`src/rtl/datapath_ctrl_pkg.sv`:
```
// rtl/datapath_ctrl_pkg.sv - shared state, select and function constants for datapath_ctrl
package datapath_ctrl_pkg;

   typedef enum logic [2:0] {
      ST_IDLE  = 3'd0,
      ST_LOAD  = 3'd1,
      ST_OP_B  = 3'd2,
      ST_OP_C  = 3'd3,
      ST_OP_D  = 3'd4,
      ST_CHECK = 3'd5,
      ST_DONE  = 3'd6,
      ST_ERR   = 3'd7
   } state_t;

   localparam logic [1:0] SEL_B = 2'b00;
   localparam logic [1:0] SEL_C = 2'b01;
   localparam logic [1:0] SEL_D = 2'b10;

   localparam logic [2:0] PASS_FN_DEFAULT = 3'b000;

endpackage

```
`src/rtl/datapath_ctrl_if.sv`:
```
// rtl/datapath_ctrl_if.sv - request/status and datapath control bundle for datapath_ctrl
interface datapath_ctrl_if;

   logic       start;
   logic [2:0] op_en;
   logic [2:0] fn_b;
   logic [2:0] fn_c;
   logic [2:0] fn_d;
   logic [3:0] passes;
   logic       ovf;
   logic       s2;
   logic       s1;
   logic       s0;
   logic       f2;
   logic       f1;
   logic       f0;
   logic       busy;
   logic       done;
   logic       err;
   logic       ovf_seen;

   modport master (
      output start, op_en, fn_b, fn_c, fn_d, passes, ovf,
      input  s2, s1, s0, f2, f1, f0, busy, done, err, ovf_seen
   );

   modport slave (
      input  start, op_en, fn_b, fn_c, fn_d, passes, ovf,
      output s2, s1, s0, f2, f1, f0, busy, done, err, ovf_seen
   );

endinterface

```
`src/rtl/datapath_ctrl_op_step_sel.sv`:
```
// rtl/datapath_ctrl_op_step_sel.sv - finds the next enabled operand step after the current state
module op_step_sel
   import datapath_ctrl_pkg::*;
(
   input  state_t     i_state,
   input  logic [2:0] i_op_en,
   output logic       o_found,
   output state_t     o_next
);

   // Any non-OP state asks for the first enabled operand of a pass.
   always_comb begin
      o_found = 1'b0;
      o_next  = ST_CHECK;
      case (i_state)
         ST_OP_B: begin
            if (i_op_en[1]) begin
               o_found = 1'b1;
               o_next  = ST_OP_C;
            end else if (i_op_en[2]) begin
               o_found = 1'b1;
               o_next  = ST_OP_D;
            end
         end
         ST_OP_C: begin
            if (i_op_en[2]) begin
               o_found = 1'b1;
               o_next  = ST_OP_D;
            end
         end
         ST_OP_D: begin
            o_found = 1'b0;
         end
         default: begin
            if (i_op_en[0]) begin
               o_found = 1'b1;
               o_next  = ST_OP_B;
            end else if (i_op_en[1]) begin
               o_found = 1'b1;
               o_next  = ST_OP_C;
            end else if (i_op_en[2]) begin
               o_found = 1'b1;
               o_next  = ST_OP_D;
            end
         end
      endcase
   end

endmodule

```
`src/rtl/datapath_ctrl.sv`:
```
// rtl/datapath_ctrl.sv - Moore sequencer driving datapath mux selects and ALU function
module datapath_ctrl
   import datapath_ctrl_pkg::*;
#(
   parameter logic [2:0] PASS_FN      = PASS_FN_DEFAULT,
   parameter bit         ABORT_ON_OVF = 1'b1
)(
   input  logic            i_clk,
   input  logic            i_reset,
   datapath_ctrl_if.slave  bus
);

   state_t     r_state;
   state_t     w_next;
   logic [3:0] r_pass_cnt;
   logic       r_ovf_seen;
   logic [2:0] r_op_en;
   logic [2:0] r_fn_b;
   logic [2:0] r_fn_c;
   logic [2:0] r_fn_d;
   logic [3:0] r_passes;

   logic       w_found;
   state_t     w_step;
   logic [4:0] w_cnt_inc;
   logic [4:0] w_passes_eff;
   logic [1:0] w_sel;
   logic       w_s0;
   logic [2:0] w_fn;
   logic       w_accept;
   logic       w_in_op;

   op_step_sel u_step (
      .i_state (r_state),
      .i_op_en (r_op_en),
      .o_found (w_found),
      .o_next  (w_step)
   );

   assign w_cnt_inc    = {1'b0, r_pass_cnt} + 5'd1;
   assign w_passes_eff = (r_passes == 4'd0) ? 5'd1 : {1'b0, r_passes};
   assign w_accept     = (r_state == ST_IDLE) && bus.start;
   assign w_in_op      = (r_state == ST_OP_B) || (r_state == ST_OP_C) || (r_state == ST_OP_D);

   always_ff @(posedge i_clk) begin
      if (i_reset) begin
         r_state <= ST_IDLE;
      end else begin
         r_state <= w_next;
      end
   end

   always_comb begin
      w_next = r_state;
      w_sel  = SEL_B;
      w_s0   = 1'b0;
      w_fn   = PASS_FN;
      case (r_state)
         ST_IDLE: begin
            if (bus.start) w_next = ST_LOAD;
         end
         ST_LOAD: begin
            w_s0   = 1'b1;
            w_next = w_found ? w_step : ST_DONE;
         end
         ST_OP_B, ST_OP_C, ST_OP_D: begin
            if (r_state == ST_OP_B) begin
               w_sel = SEL_B;
               w_fn  = r_fn_b;
            end else if (r_state == ST_OP_C) begin
               w_sel = SEL_C;
               w_fn  = r_fn_c;
            end else begin
               w_sel = SEL_D;
               w_fn  = r_fn_d;
            end
            if (ABORT_ON_OVF && bus.ovf) w_next = ST_ERR;
            else                         w_next = w_found ? w_step : ST_CHECK;
         end
         ST_CHECK: begin
            w_next = (w_cnt_inc < w_passes_eff) ? w_step : ST_DONE;
         end
         ST_DONE, ST_ERR: begin
            w_next = ST_IDLE;
         end
         default: begin
            w_next = ST_IDLE;
         end
      endcase
   end

   // Operands are captured only on the accepting edge so bus changes mid-sequence are ignored.
   always_ff @(posedge i_clk) begin
      if (i_reset) begin
         r_pass_cnt <= 4'd0;
         r_ovf_seen <= 1'b0;
         r_op_en    <= 3'd0;
         r_fn_b     <= PASS_FN;
         r_fn_c     <= PASS_FN;
         r_fn_d     <= PASS_FN;
         r_passes   <= 4'd0;
      end else if (w_accept) begin
         r_pass_cnt <= 4'd0;
         r_ovf_seen <= 1'b0;
         r_op_en    <= bus.op_en;
         r_fn_b     <= bus.fn_b;
         r_fn_c     <= bus.fn_c;
         r_fn_d     <= bus.fn_d;
         r_passes   <= bus.passes;
      end else if (w_in_op) begin
         r_ovf_seen <= r_ovf_seen | bus.ovf;
      end else if (r_state == ST_CHECK) begin
         r_pass_cnt <= w_cnt_inc[3:0];
      end
   end

   assign bus.s2       = w_sel[1];
   assign bus.s1       = w_sel[0];
   assign bus.s0       = w_s0;
   assign bus.f2       = w_fn[2];
   assign bus.f1       = w_fn[1];
   assign bus.f0       = w_fn[0];
   assign bus.busy     = (r_state != ST_IDLE);
   assign bus.done     = (r_state == ST_DONE) || (r_state == ST_ERR);
   assign bus.err      = (r_state == ST_ERR);
   assign bus.ovf_seen = r_ovf_seen;

endmodule

```
`src/flat_wrapper.sv`:
```
// flat-port wrapper written by rule: the top's interface ports become plain ports
module datapath_ctrl_flat import datapath_ctrl_pkg::*;
#(
   parameter logic [2:0] PASS_FN      = PASS_FN_DEFAULT,
   parameter bit         ABORT_ON_OVF = 1'b1
)
  (i_clk, i_reset, bus_start, bus_op_en, bus_fn_b, bus_fn_c, bus_fn_d, bus_passes, bus_ovf, bus_s2, bus_s1, bus_s0, bus_f2, bus_f1, bus_f0, bus_busy, bus_done, bus_err, bus_ovf_seen);
  datapath_ctrl_if bus_i ();
  input  logic i_clk;
  input  logic i_reset;
  input wire logic [$bits(bus_i.start)-1:0] bus_start;
  input wire logic [$bits(bus_i.op_en)-1:0] bus_op_en;
  input wire logic [$bits(bus_i.fn_b)-1:0] bus_fn_b;
  input wire logic [$bits(bus_i.fn_c)-1:0] bus_fn_c;
  input wire logic [$bits(bus_i.fn_d)-1:0] bus_fn_d;
  input wire logic [$bits(bus_i.passes)-1:0] bus_passes;
  input wire logic [$bits(bus_i.ovf)-1:0] bus_ovf;
  output wire logic [$bits(bus_i.s2)-1:0] bus_s2;
  output wire logic [$bits(bus_i.s1)-1:0] bus_s1;
  output wire logic [$bits(bus_i.s0)-1:0] bus_s0;
  output wire logic [$bits(bus_i.f2)-1:0] bus_f2;
  output wire logic [$bits(bus_i.f1)-1:0] bus_f1;
  output wire logic [$bits(bus_i.f0)-1:0] bus_f0;
  output wire logic [$bits(bus_i.busy)-1:0] bus_busy;
  output wire logic [$bits(bus_i.done)-1:0] bus_done;
  output wire logic [$bits(bus_i.err)-1:0] bus_err;
  output wire logic [$bits(bus_i.ovf_seen)-1:0] bus_ovf_seen;
  assign bus_i.start = bus_start;
  assign bus_i.op_en = bus_op_en;
  assign bus_i.fn_b = bus_fn_b;
  assign bus_i.fn_c = bus_fn_c;
  assign bus_i.fn_d = bus_fn_d;
  assign bus_i.passes = bus_passes;
  assign bus_i.ovf = bus_ovf;
  assign bus_s2 = bus_i.s2;
  assign bus_s1 = bus_i.s1;
  assign bus_s0 = bus_i.s0;
  assign bus_f2 = bus_i.f2;
  assign bus_f1 = bus_i.f1;
  assign bus_f0 = bus_i.f0;
  assign bus_busy = bus_i.busy;
  assign bus_done = bus_i.done;
  assign bus_err = bus_i.err;
  assign bus_ovf_seen = bus_i.ovf_seen;
  datapath_ctrl #(.PASS_FN(PASS_FN), .ABORT_ON_OVF(ABORT_ON_OVF)) u_core (.i_clk(i_clk), .i_reset(i_reset), .bus(bus_i));
endmodule
```
`config.mk`:
```
export PLATFORM = ihp-sg13g2
export DESIGN_NAME = datapath_ctrl_flat
export DESIGN_NICKNAME = d
export VERILOG_FILES = /design/src/rtl/datapath_ctrl_pkg.sv /design/src/rtl/datapath_ctrl_if.sv /design/src/rtl/datapath_ctrl_op_step_sel.sv /design/src/rtl/datapath_ctrl.sv /design/src/flat_wrapper.sv
export SDC_FILE = /design/constraint.sdc
export NUM_CORES = 1
export LEC_CHECK = 0
export BUFFER_PORTS_ARGS = -buffer_cell sg13g2_buf_2
export CORE_ASPECT_RATIO = 0.8
export CORE_MARGIN = 20
export CORE_UTILIZATION = 35
export DETAILED_ROUTE_END_ITERATION = 16
export GPL_ROUTABILITY_DRIVEN = 1
export PLACE_DENSITY_LB_ADDON = 0.08
export SYNTH_ARGS = -nofsm -noshare
export SYNTH_HDL_FRONTEND = slang
export SYNTH_SLANG_ARGS = --single-unit
export TNS_END_PERCENT = 1
```
`constraint.sdc`:
```
create_clock -name i_clk -period 1.5 [get_ports i_clk]
set_clock_uncertainty 0.05 [all_clocks]
set_input_delay 0.225 -clock i_clk [delete_from_list [all_inputs] [get_ports i_clk]]
set_output_delay 0.225 -clock i_clk [all_outputs]
set_load 0.02 [all_outputs]
```
Word level (Yosys, flattened, before mapping). Index checks and enable logic that the tools add are counted.

$add $sub $neg: 1. Magnitude comparators: 1. Eq/ne operators: 8. Mux-type cells: 22. Bitwise logic cells: 2. Reductions and logical operators: 11.

Operators with widths (number): 2-to-1 mux 3 bit (10); one-hot mux 3 bit (5 select lines) (1); == test 3 bit (second input constant) (4); one-hot mux 3 bit (3 select lines) (1); == test 3 x 2 -> 1 bit (second input constant) (2); 2-to-1 mux 2 bit (3); adder 4 x 1 -> 5 bit (second input constant) (1); less-than comparator 5 bit (1); 2-to-1 mux 1 bit (5); zero test 4 bit (1); 2-to-1 mux 4 bit (1); OR reduction 2 bit (2); == test 3 x 1 -> 1 bit (second input constant) (1); zero test 3 bit (1); logical OR 1 bit (3); one-hot mux 1 bit (3 select lines) (1); nonzero test 3 bit (1); OR reduction 3 bit (1); inequality test 2 bit (second input constant) (1); AND reduction 2 bit (1); logical AND 1 bit (1); NOT 1 bit (1); OR 1 bit (1).

Register bits after elaboration: 24.

Logic depth before layout (Yosys ltp). Gate-level depths: netlist of run 1.

Depth after elaboration: 7. Gate-level depth with buffers: 7. Mapped depth without buffers: 5.

Cells and area by module. Synthesis of run 1 repeated with hierarchy kept, for this count alone.

Cell total of the unflattened synthesis: 186. Area total of the unflattened synthesis: 2674.2 µm².

By module, submodules not included: datapath_ctrl (instances 1, cells an instance 168, area each 2503.6 µm², seq. area each 1175.7 µm²); op_step_sel (instances 1, cells an instance 18, area each 170.5 µm², seq. area each 0.0 µm²).

Worst setup path before layout of run 1. OpenSTA, ideal clock, no wires.

Path kind: register to register. From: register u_core.r_state[0]. To: register u_core.r_pass_cnt[3]. Arrival time: 879 ps. Data required time: 1324 ps. Slack: 444 ps. Cell stages (with the launch flop): 8. Path buffers: 2. Cells stage by stage: dfrbpq_1 buf_16 nor2b_2 and2_2 buf_8 nand4_1 xnor2_1 nor3_2.

Cells in the longest elaborated chain, start to end: 5. Elaborated cells between the ends (all ways): 11. Those cells by class: eq/ne (4); bitwise (1); reduce/logical (6).

RTL lines: from (decl) (line datapath_ctrl.sv:13) `state_t r_state;`; from (signal assigned) (line datapath_ctrl.sv:49) `r_state <= w_next;`; == test 3 x 2 -> 1 bit (line datapath_ctrl.sv:43) `assign w_in_op = (r_state == ST_OP_B) || (r_state == ST_OP_C) || (r_state == ST_OP_D);`; logical OR 1 bit (2 in series) (line datapath_ctrl.sv:43); NOT 1 bit (no source line); AND reduction 2 bit (no source line); to (signal assigned) (line datapath_ctrl.sv:113) `r_pass_cnt <= w_cnt_inc[3:0];`; to (decl) (line datapath_ctrl.sv:15) `logic [3:0] r_pass_cnt;`.

Several ways; a longest one is shown, not always the timed one. A chain may end at the register's enable or synchronous reset.

Worst setup path in the final report of run 1.
From: register u_core.r_state[1]. To: output port bus_f0.

Cells in the longest elaborated chain, start to end: 4. Elaborated cells between the ends (all ways): 7. Those cells by class: eq/ne (3); mux (3); reduce/logical (1).

RTL lines: == test 3 x 2 -> 1 bit (line datapath_ctrl.sv:58, datapath_ctrl.sv:70); 2-to-1 mux 3 bit (line datapath_ctrl.sv:70) `end else if (r_state == ST_OP_C) begin`; 2-to-1 mux 3 bit (line datapath_ctrl.sv:67) `if (r_state == ST_OP_B) begin`; 2-to-1 mux 3 bit (*) (line datapath_ctrl.sv:58) `case (r_state)`; to (decl) (line flat_wrapper.sv:23) `output wire logic [$bits(bus_i.f0)-1:0] bus_f0;`.

Mark *: on every way between the ends. The rest lies on a longest branch, timed or not.

==> flow_metrics.env, run 1 <==
export IMPL_synth_compound_area_frac=0.160
export IMPL_via_count=1271
export IMPL_synth_common_cells="nand2_1 (37), a21oi_1 (24), dfrbpq_1 (24)"
export IMPL_cp_max_fo=8
export IMPL_die_h_um=117
export IMPL_yosysMostFrequentCell="nand2_1"
export IMPL_overflow=0
export IMPL_p_leak_nw=248
export IMPL_antenna_found_initial=0
export IMPL_synthToLayoutAreaGrowth_pct=15.9
export IMPL_total_power_w=0.00207
export IMPL_maxSlewHeadroom=0.921
export IMPL_r2r_setup_slack_ns=0.33
export IMPL_hold_depth=2
export IMPL_final_cells=234
export IMPL_grt_pass1_wl_mm=8.54
export IMPL_path_class="reg2out"
export IMPL_rsz0062_at_grt="false"
export IMPL_cts_inserted_buffers=5
export IMPL_yosys_mux_area_fraction=0.0208
export IMPL_io_buffers=29
export IMPL_drv_fanout=0
export IMPL_post_cts_setup_buffers=0
export IMPL_core_area_mm2=0.00693
export IMPL_fin_nets=256
export IMPL_synth_avg_cell_area_um2=15.0
export IMPL_fin_tns_setup_ns=0
export IMPL_root_buffer="buf_4"
export IMPL_drc=0
export IMPL_clock_latency_ns=0.19
export IMPL_r2r_start="u_core.r_pass_cnt[0]$_SDFFE_PP0P_"
export IMPL_nWellTaps=0
export IMPL_tritoncts="built"
export IMPL_reg2regPathDepth=5
export IMPL_ys_top_cells_by_area="dfrbpq_1 (45%), nand2_1 (10%), a21oi_1 (8.3%)"
export IMPL_synth_seq_cells=24
export IMPL_tightest_slew_ns=0.199
export IMPL_maxSlewViolCount=0
export IMPL_ys_flop_type="dfrbpq_1"
export IMPL_dr_wl_metal3_mm=2.25
export IMPL_r2r_end="u_core.r_state[2]$_SDFFE_PP0P_"
export IMPL_cp_top_family="buffers and inverters"
export IMPL_setup_viol=0
export IMPL_synth_xor_area_share=0.0221
export IMPL_yosys_area_top_type="dfrbpq_1"
export IMPL_irDropWorstVdd_mv=2.97
export IMPL_grt_pass1_vias=1379
export IMPL_wl_per_cell_um=22.0
export IMPL_synth_seq_area_share=0.448
export IMPL_drt_iter0_drc=95
export IMPL_diodes=0
export IMPL_fill_cells=458
export IMPL_metal4_length_um=145
export IMPL_hold_start="i_reset"
export IMPL_clock_sinks=24
export IMPL_synth_area_mm2=0.00262
export IMPL_ctsLongestPathBuffers=2
export IMPL_vias_per_cell=5.43
export IMPL_dp_final_hpwl_mm=4.15
export IMPL_crit_path_end_kind="primary output"
export IMPL_drive_gt1_frac=0.171
export IMPL_synth_comb_area_leader="simple AND/OR/NAND/NOR gates"
export IMPL_hold_violations=0
export IMPL_path_clk_slew_ns=0.05
export IMPL_period_share=0.899
export IMPL_grtUsagemetal3=0.0783
export IMPL_crit_chain="inv_1 > and3_1 > a22oi_1 > inv_1 > buf_2"
export IMPL_fin_crit_ns=1.35
export IMPL_fmax_mhz=742
export IMPL_max_cap_violations=0
export IMPL_synth_cells=175
export IMPL_yosys_area_share_simple=0.255
export IMPL_ant_nets=0
export IMPL_cp_num_buf_inv=3
export IMPL_place_congestion=0.511
export IMPL_whs_endpoint="u_core.r_pass_cnt[0]$_SDFFE_PP0P_"
export IMPL_cts_repair_resized=0
export IMPL_worst_setup_path_start_kind="flip-flop"
export IMPL_grtUsagemetal2=0.120
export IMPL_cpPeakStageDelay_ns=0.25
export IMPL_metal4_usage=0
export IMPL_die_w_um=137
export IMPL_cp_slowest_cell="dfrbpq_1"
export IMPL_htree_levels=2
export IMPL_grt_usage=0.0487
export IMPL_yosys_cell_types_count=29
export IMPL_routed_wirelength_mm=5.15
export IMPL_row_count=19
export IMPL_grt_max_degree=9
export IMPL_grt_busiest_layer="Metal2"
export IMPL_hold_path_class="in2reg"
export IMPL_yosysWarningCount=1
export IMPL_outcome="finished clean"
export IMPL_drt_metal2_wl_mm=2.75
export IMPL_dp_cells=229
export IMPL_critPathMostFrequentCell="inv_1"
export IMPL_cp_required_ns=1.22
export IMPL_synth_top_area_frac=0.448
export IMPL_drtPass1Iterations=4
export IMPL_start_util=0.378
export IMPL_dieArea_mm2=0.0161
export IMPL_io_pins=30
export IMPL_cts_hold_buf=0
export IMPL_p_per_area_mw_per_mm2=682
export IMPL_crit_arrival_ns=1.07
## where the power goes
part / switching (W) / internal, W
clock: 0.000138 / 0.000123
sequential: 0.0000802 / 0.00105
combinational: 0.000412 / 0.000273
total: 0.000630 / 0.00144
## state kept, by name (all words and copies together), names as in the netlist
signal               count
u_core.r_pass_cnt        4
u_core.r_passes          4
u_core.r_fn_b            3
u_core.r_fn_c            3
u_core.r_fn_d            3
u_core.r_op_en           3
u_core.r_state           3
u_core.bus.ovf_seen      1
## stage by stage
step	instance area, um2	util	hold WS (ns)	setup slack, ns
finish	3040	0.439	0.140	0.152
global route	3040	0.439	0.124	0.0223
CTS	3040	0.439	0.132	0.131
detailed placement	2970	0.428	0.244	0.350
global placement	2970	0.428	0.237	0.368
floorplan	2790	-	0.227	0.444
## cells by family (layout without fill, tap and decap cells)
logic type	after synthesis	after routing
multiplexers	3	3
XOR/XNOR	4	4
AND/OR/NAND/NOR	78	78
other	1	24
flip-flops	24	24
AO/OA/AOI/OAI	43	43
buffers and inverters	22	58
## area by class of cell
| cell class | count | area [um2] | share of cell area |
|---|---|---|---|
| inverter | 11 | 59.9 | 0.0197 |
| sequential | 24 | 1180 | 0.387 |
| timing repair buffer | 42 | 357 | 0.118 |
| clock buffer | 5 | 72.6 | 0.0239 |
| tie | 24 | 174 | 0.0573 |
| multi-input combinational | 128 | 1200 | 0.395 |
## worst reg2reg max path, stage delays in order, from the launching register on
cell	delay, ns
dfrbpq_1	0.25
nor2b_1	0.18
nand3_1	0.14
a221oi_1	0.17
o21ai_1	0.12
a221oi_1	0.13
## worst max path at each step
stage	endpoint	depth (start not counted)	slack [ns]	startpoint
3_5_place_dp	u_core.r_state[2]$_SDFFE_PP0P_	5	0.35	u_core.r_pass_cnt[0]$_SDFFE_PP0P_
6_report	bus_f0	5	0.15	u_core.r_state[1]$_SDFFE_PP0P_
5_1_grt	bus_f2	5	0.02	u_core.r_state[1]$_SDFFE_PP0P_
3_3_place_gp	bus_f0	5	0.37	u_core.r_state[0]$_SDFFE_PP0P_
4_1_cts	bus_f2	5	0.13	u_core.r_state[1]$_SDFFE_PP0P_
2_1_floorplan	u_core.r_pass_cnt[3]$_SDFFE_PP0P_	7	0.44	u_core.r_state[0]$_SDFFE_PP0P_
## metal layers
| layer | part of all wire | vias to the layer above |
|---|---|---|
| Metal1 | - | 696 |
| Metal4 | 0.028 | 0 |
| Metal3 | 0.44 | 30 |
| Metal2 | 0.53 | 545 |
| Metal5 | 0 | - |
## cells in the final DEF, fill, tap and decap left out
cell type | synthesis | routed
xnor2_1 | 2 | 2
and2_2 | 1 | 1
nor2b_1 | 7 | 7
nor2_1 | 5 | 5
nor4_1 | 1 | 1
buf_4 | 0 | 5
nand2_1 | 37 | 37
or2_1 | 1 | 1
nor2b_2 | 1 | 1
xor2_1 | 2 | 2
o21ai_1 | 11 | 11
and2_1 | 5 | 5
a22oi_1 | 4 | 4
nor3_1 | 6 | 6
and3_1 | 1 | 1
a21oi_1 | 24 | 24
nand4_1 | 1 | 1
nor2_2 | 1 | 1
buf_2 | 4 | 29
inv_1 | 11 | 11
dfrbpq_1 | 24 | 24
buf_1 | 4 | 13
mux2_1 | 3 | 3
tiehi | 1 | 24
nand3_1 | 3 | 3
nor3_2 | 3 | 3
a221oi_1 | 4 | 4
nand2b_1 | 5 | 5
Note: power is estimated with default switching activity, not from simulation.
==> run 2: changes to the inputs <==
--- a/config.mk
+++ b/config.mk
@@ -14,5 +14,6 @@
 export PLACE_DENSITY_LB_ADDON = 0.08
 export SYNTH_ARGS = -nofsm -noshare
 export SYNTH_HDL_FRONTEND = slang
+export SYNTH_HIERARCHICAL = 1
 export SYNTH_SLANG_ARGS = --single-unit
 export TNS_END_PERCENT = 1
==> flow_metrics.env, run 2 <==
export IMPL_outcome="finished clean"
export IMPL_nWellTaps=0
export IMPL_die_w_um=138
export IMPL_ys_top_cells_by_area="dfrbpq_1 (44%), nand2_1 (10%), a21oi_1 (7.8%)"
export IMPL_routed_wirelength_mm=5.25
export IMPL_drtPass1Iterations=4
export IMPL_cp_top_family="simple AND/OR/NAND/NOR gates"
export IMPL_overflow=0
export IMPL_reg2regPathDepth=9
export IMPL_final_cells=250
export IMPL_antenna_found_initial=0
export IMPL_post_cts_setup_buffers=0
export IMPL_drv_fanout=0
export IMPL_root_buffer="buf_4"
export IMPL_tritoncts="built"
export IMPL_ys_flop_type="dfrbpq_1"
export IMPL_switching_power_w=0.000692
export IMPL_grt_pass1_vias=1436
export IMPL_r2r_start="u_core/r_state[2]$_SDFFE_PP0P_"
export IMPL_crit_arrival_ns=1.15
export IMPL_cp_num_buf_inv=3
export IMPL_cts_repair_resized=0
export IMPL_power_frac_clock=0.120
export IMPL_worst_setup_path_start_kind="flip-flop"
export IMPL_synth_common_cells="nand2_1 (38), dfrbpq_1 (24), a21oi_1 (23)"
export IMPL_hold_path_class="in2reg"
export IMPL_cp_required_ns=1.22
export IMPL_p_sw_frac=0.317
export IMPL_clock_sinks=24
export IMPL_hold_start="bus_fn_c[1]"
export IMPL_cts_inserted_buffers=5
export IMPL_maxSlewHeadroom=0.918
export IMPL_ant_nets=0
export IMPL_path_class="reg2out"
export IMPL_wl_per_cell_um=21.0
export IMPL_path_clk_slew_ns=0.05
export IMPL_yosys_cell_types_count=30
export IMPL_reg_top3="u_core/r_pass_cnt (4), u_core/r_passes (4)"
export IMPL_r2r_end="u_core/r_state[0]$_SDFFE_PP0P_"
export IMPL_cpPeakStageDelay_ns=0.25
export IMPL_synth_seq_cells=24
export IMPL_diodes=0
export IMPL_clock_latency_ns=0.19
export IMPL_cp_slowest_cell="dfrbpq_1"
export IMPL_layout_commonest_cell="nand2_1"
export IMPL_dp_cells=245
export IMPL_yosysWarningCount=5
export IMPL_cp_max_fo=7
export IMPL_synth_area_mm2=0.00267
export IMPL_pre_cts_ws_ns=0.206
export IMPL_fin_crit_ns=1.42
export IMPL_synth_top_area_frac=0.440
export IMPL_hold_violations=0
export IMPL_io_buffers=29
export IMPL_seqPwrFrac=0.518
export IMPL_start_util=0.382
export IMPL_row_count=19
export IMPL_drive_gt1_frac=0.168
export IMPL_power_internal_w=0.00149
export IMPL_synth_seq_area_share=0.440
export IMPL_finalWorstSetupSlack_ns=0.0771
export IMPL_hold_depth=3
export IMPL_critPathMostFrequentCell="buf_2"
export IMPL_grt_pass1_wl_mm=8.49
export IMPL_dieArea_mm2=0.0163
export IMPL_synthToLayoutAreaGrowth_pct=19.0
export IMPL_grt_usage=0.0460
export IMPL_place_congestion=0.519
export IMPL_period_share=0.949
export IMPL_whs_endpoint="u_core/r_fn_c[1]$_SDFFE_PP0P_"
export IMPL_fill_cells=456
export IMPL_r2r_setup_slack_ns=0.17
export IMPL_fmax_mhz=703
export IMPL_io_pins=30
export IMPL_p_per_area_mw_per_mm2=686
export IMPL_p_leak_nw=246
export IMPL_synth_avg_cell_area_um2=14.4
export IMPL_irDropWorstVdd_mv=6.63
export IMPL_crit_path_start="u_core/r_state[0]$_SDFFE_PP0P_"
export IMPL_die_h_um=118
export IMPL_setup_viol=0
export IMPL_synth_cells=186
export IMPL_fin_nets=272
export IMPL_final_cell_mix="nand2_1 (38), buf_2 (31), dfrbpq_1 (24), tiehi (24), a21oi_1 (23)"
export IMPL_crit_chain="buf_2 > nor2_1 > and2_2 > a22oi_1 > inv_1 > buf_2"
export IMPL_ctsLongestPathBuffers=2
export IMPL_dp_final_hpwl_mm=4.24
export IMPL_multiInputGateArea_mm2=0.00131
export IMPL_drt_iter0_drc=53
export IMPL_drc=0
export IMPL_ff_latch_area_mm2=0.00118
export IMPL_crit_path_end_kind="primary output"
export IMPL_tightest_slew_ns=0.206
export IMPL_yosysMostFrequentCell="nand2_1"
export IMPL_yosys_area_top_type="dfrbpq_1"
export IMPL_max_cap_violations=0
export IMPL_grt_max_degree=9
export IMPL_fin_hold_ws_ns=0.150
export IMPL_htree_levels=2
export IMPL_cts_hold_buf=0
export IMPL_p_comb_frac=0.361
export IMPL_maxSlewViolCount=0
export IMPL_via_count=1357
export IMPL_vias_per_cell=5.43
export IMPL_core_area_mm2=0.00700
-- run 2: cell count changes after synthesis, moves of 2 or more --
| cell | delta |
|---|---|
| a22oi_1 | +3 |
| a221oi_1 | -2 |
| inv_1 | +2 |
| buf_16 | -2 |
| buf_1 | -2 |
| and2_1 | +2 |
| buf_8 | +2 |
| nor3_1 | +3 |
| nor3_2 | -2 |
| a21o_1 | +5 |
| nor2_1 | +4 |
-- run 2: area by class of cell --
type / instances / share of cell area
Inverter: 13 / 0.0222
Timing Repair Buffer: 44 / 0.118
Multi-Input combinational cell: 140 / 0.413
Tie cell: 24 / 0.0547
Clock buffer: 5 / 0.0228
Sequential cell: 24 / 0.369
-- run 2: cells by family after synthesis --
family          after synthesis  share of synthesized area
compound gates               49                      0.184
xor+xnor                      4                     0.0217
buf+inv                      21                     0.0685
flops                        24                      0.440
mux                           3                     0.0204
other cells                   1                    0.00271
simple gates                 84                      0.263
-- run 2: worst max-delay path by stage --
| stage | cells past startpoint | slack (ns) | to |
|---|---|---|---|
| after floorplan | 9 | 0.19 | u_core/r_state[0]$_SDFFE_PP0P_ |
| after global placement | 9 | 0.23 | u_core/r_state[0]$_SDFFE_PP0P_ |
| after detailed placement | 9 | 0.21 | u_core/r_state[0]$_SDFFE_PP0P_ |
| after CTS | 6 | 0.04 | bus_f0 |
| after global routing | 6 | -0.01 | bus_f0 |
| final | 6 | 0.08 | bus_f2 |
-- run 2: metrics by stage --
step | setup TNS (ns) | util | power [W] | instance area, um2
6_report | 0 | 0.455 | 0.00218 | 3180
5_1_grt | -0.0218 | 0.455 | 0.00233 | 3180
4_1_cts | 0 | 0.454 | 0.00219 | 3180
3_5_place_dp | 0 | 0.443 | 0.00192 | 3100
3_3_place_gp | 0 | 0.443 | 0.00191 | 3100
2_1_floorplan | 0 | - | 0.00174 | 2840
-- run 2: power by group through the flow --
stage,registers [W],logic (W),clock network (W)
2_1_floorplan,0.00113,0.000605,0
3_3_place_gp,0.00114,0.000766,0
3_5_place_dp,0.00114,0.000780,0
4_1_cts,0.00113,0.000782,0.000278
5_1_grt,0.00115,0.000882,0.000299
6_report,0.00113,0.000789,0.000263
-- run 2: routing by layer --
layer	vias to the layer above	wire length, um	global-route usage
Metal5	-	0	0
Metal4	0	26	0
Metal3	8	2410	0.0788
Metal2	600	2810	0.109
Metal1	749	-	-
-- run 2: worst reg2reg max path: cells and delay by family, from the launching register on --
family	cells	stage delay (ns)
flip-flops	1	0.22
buffers and inverters	2	0.27
AND/OR/NAND/NOR	1	0.07
AO/OA/AOI/OAI	6	0.58
==> run 3: changes to the inputs <==
--- a/config.mk
+++ b/config.mk
@@ -12,6 +12,7 @@
 export DETAILED_ROUTE_END_ITERATION = 16
 export GPL_ROUTABILITY_DRIVEN = 1
 export PLACE_DENSITY_LB_ADDON = 0.08
+export SETUP_SLACK_MARGIN = 0.2
 export SYNTH_ARGS = -nofsm -noshare
 export SYNTH_HDL_FRONTEND = slang
 export SYNTH_HIERARCHICAL = 1
==> flow_metrics.env, run 3 (same netlist as run 2, synthesis figures left out) <==
export IMPL_dp_final_hpwl_mm=4.17
export IMPL_fin_nets=278
export IMPL_drc=0
export IMPL_cp_slowest_cell="dfrbpq_2"
export IMPL_grt_busiest_layer="Metal2"
export IMPL_layout_commonest_cell="nand2_1"
export IMPL_clock_latency_ns=0.20
export IMPL_htree_levels=2
export IMPL_hold_path_class="in2reg"
export IMPL_irDropWorstVdd_mv=7.92
export IMPL_core_area_mm2=0.00700
export IMPL_path_class="reg2reg"
export IMPL_nWellTaps=0
export IMPL_power_frac_clock=0.132
export IMPL_grtUsagemetal3=0.0767
export IMPL_seqPwrFrac=0.502
export IMPL_metal4_usage=0
export IMPL_grt_usage=0.0461
export IMPL_crit_path_end_kind="flip-flop"
export IMPL_cp_required_ns=1.51
export IMPL_clock_sinks=24
export IMPL_rsz0062_at_grt="true"
export IMPL_power_internal_w=0.00156
export IMPL_die_h_um=118
export IMPL_grt_pass1_vias=1438
export IMPL_crit_chain="nand2b_2 > a21oi_2 > a21o_1 > a22oi_1 > buf_2 > o21ai_1 > a22oi_1 > a22oi_1 > a221oi_1"
export IMPL_outcome="finished clean"
export IMPL_ctsLongestPathBuffers=2
export IMPL_finalWorstSetupSlack_ns=0.203
export IMPL_synthToLayoutAreaGrowth_pct=22.4
export IMPL_critPathMostFrequentCell="a22oi_1"
export IMPL_drt_iter0_drc=37
export IMPL_setup_viol=0
export IMPL_io_buffers=29
export IMPL_drive_gt1_frac=0.189
export IMPL_root_buffer="buf_4"
export IMPL_grt_max_degree=9
export IMPL_vias_per_cell=5.44
export IMPL_ant_nets=0
export IMPL_final_cell_mix="nand2_1 (38), buf_2 (32), tiehi (24), a21oi_1 (23), dfrbpq_1 (21)"
export IMPL_dieArea_mm2=0.0163
export IMPL_pre_cts_ws_ns=0.183
export IMPL_switching_power_w=0.000718
export IMPL_fmax_mhz=771
export IMPL_start_util=0.382
export IMPL_drv_fanout=0
export IMPL_fin_tns_setup_ns=0
export IMPL_utilization=0.468
export IMPL_fin_crit_ns=1.30
export IMPL_wl_per_cell_um=20.5
export IMPL_grt_pass1_wl_mm=8.45
export IMPL_row_count=19
export IMPL_routed_wirelength_mm=5.32
export IMPL_p_per_area_mw_per_mm2=695
export IMPL_die_w_um=138
export IMPL_crit_arrival_ns=1.31
export IMPL_cpPeakStageDelay_ns=0.21
export IMPL_overflow=0
export IMPL_antenna_found_initial=0
export IMPL_grtUsagemetal2=0.112
export IMPL_reg2regPathDepth=9
export IMPL_diodes=0
export IMPL_tightest_slew_ns=0.231
export IMPL_reg_top3="u_core/r_pass_cnt (4), u_core/r_passes (4)"
export IMPL_hold_depth=2
export IMPL_worst_setup_path_start_kind="flip-flop"
export IMPL_path_clk_slew_ns=0.05
export IMPL_max_cap_violations=0
export IMPL_io_pins=30
export IMPL_cts_inserted_buffers=5
export IMPL_cp_max_fo=5
export IMPL_p_sw_frac=0.316
export IMPL_maxSlewViolCount=0
export IMPL_p_leak_nw=240
export IMPL_tritoncts="built"
export IMPL_drtPass1Iterations=4
export IMPL_hold_violations=0
export IMPL_p_comb_frac=0.366
export IMPL_maxSlewHeadroom=0.908
export IMPL_period_share=0.865
export IMPL_place_congestion=0.523
export IMPL_via_count=1410
==> run 3: cell types whose count changed in the layout (fill, tap and decap cells not counted), sizes merged <==
cell	previous run	this run
buf	49	58
==> run 3: routing by layer <==
layer | wire, um | share of wire
Metal4 | 25 | 0.0047
Metal5 | 0 | 0
Metal2 | 2820 | 0.53
Metal3 | 2480 | 0.47
==> run 3: path summary, 6_finish.rpt <==
kind                                  startpoint                             end  slack [ns]
setup reg to reg  u_core/r_state[2]$_SDFFE_PP0P_  u_core/r_state[0]$_SDFFE_PP0P_        0.20
hold reg to reg    u_core/r_fn_c[2]$_SDFFE_PP0P_   u_core/r_fn_c[2]$_SDFFE_PP0P_        0.25
setup / recovery  u_core/r_state[2]$_SDFFE_PP0P_  u_core/r_state[0]$_SDFFE_PP0P_        0.20
hold / removal                           i_reset   u_core/r_fn_c[1]$_SDFFE_PP0P_        0.14
==> run 3: repair_timing <==
action,4_1_cts,5_1_grt
pin swaps,0,5
endpoints found under the setup margin,6,8
setup buffers,2,4
hold endpoints to repair,0,0
hold buffers,0,0
resized for setup,12,0
==> run 3: final cells by class <==
type | count | area (um2)
fill | 459 | 3720
sequential | 24 | 1180
timing repair buffer | 50 | 435
clock buffer | 8 | 94.3
multi-input combinational | 140 | 1320
inverter | 13 | 70.8
tie | 24 | 174
==> run 3: power groups by stage <==
stage	Combinational, W	Clock (W)	Sequential (W)
final	0.000833	0.000299	0.00114
after global routing	0.000922	0.000336	0.00116
after CTS	0.000815	0.000307	0.00114
after detailed placement	0.000775	0	0.00115
after global placement	0.000766	0	0.00115
after floorplan	0.000605	0	0.00114
==> run 3: worst max-delay path, delay by kind of cell, from the launching register on <==
kind,cells,cell delay (ns)
AO/OA/AOI/OAI,7,0.67
buffers and inverters,1,0.13
flip-flops,1,0.21
AND/OR/NAND/NOR,1,0.11
==> run 3: stage by stage <==
step           instance area (um2)  hold slack, ns  instances  total power [W]
2_1_floorplan                 2840           0.227        209          0.00174
3_3_place_gp                  3100           0.236        245          0.00191
3_5_place_dp                  3100           0.240        245          0.00192
4_1_cts                       3240           0.138        255          0.00227
5_1_grt                       3270           0.138        259          0.00241
6_report                      3270           0.141        259          0.00227
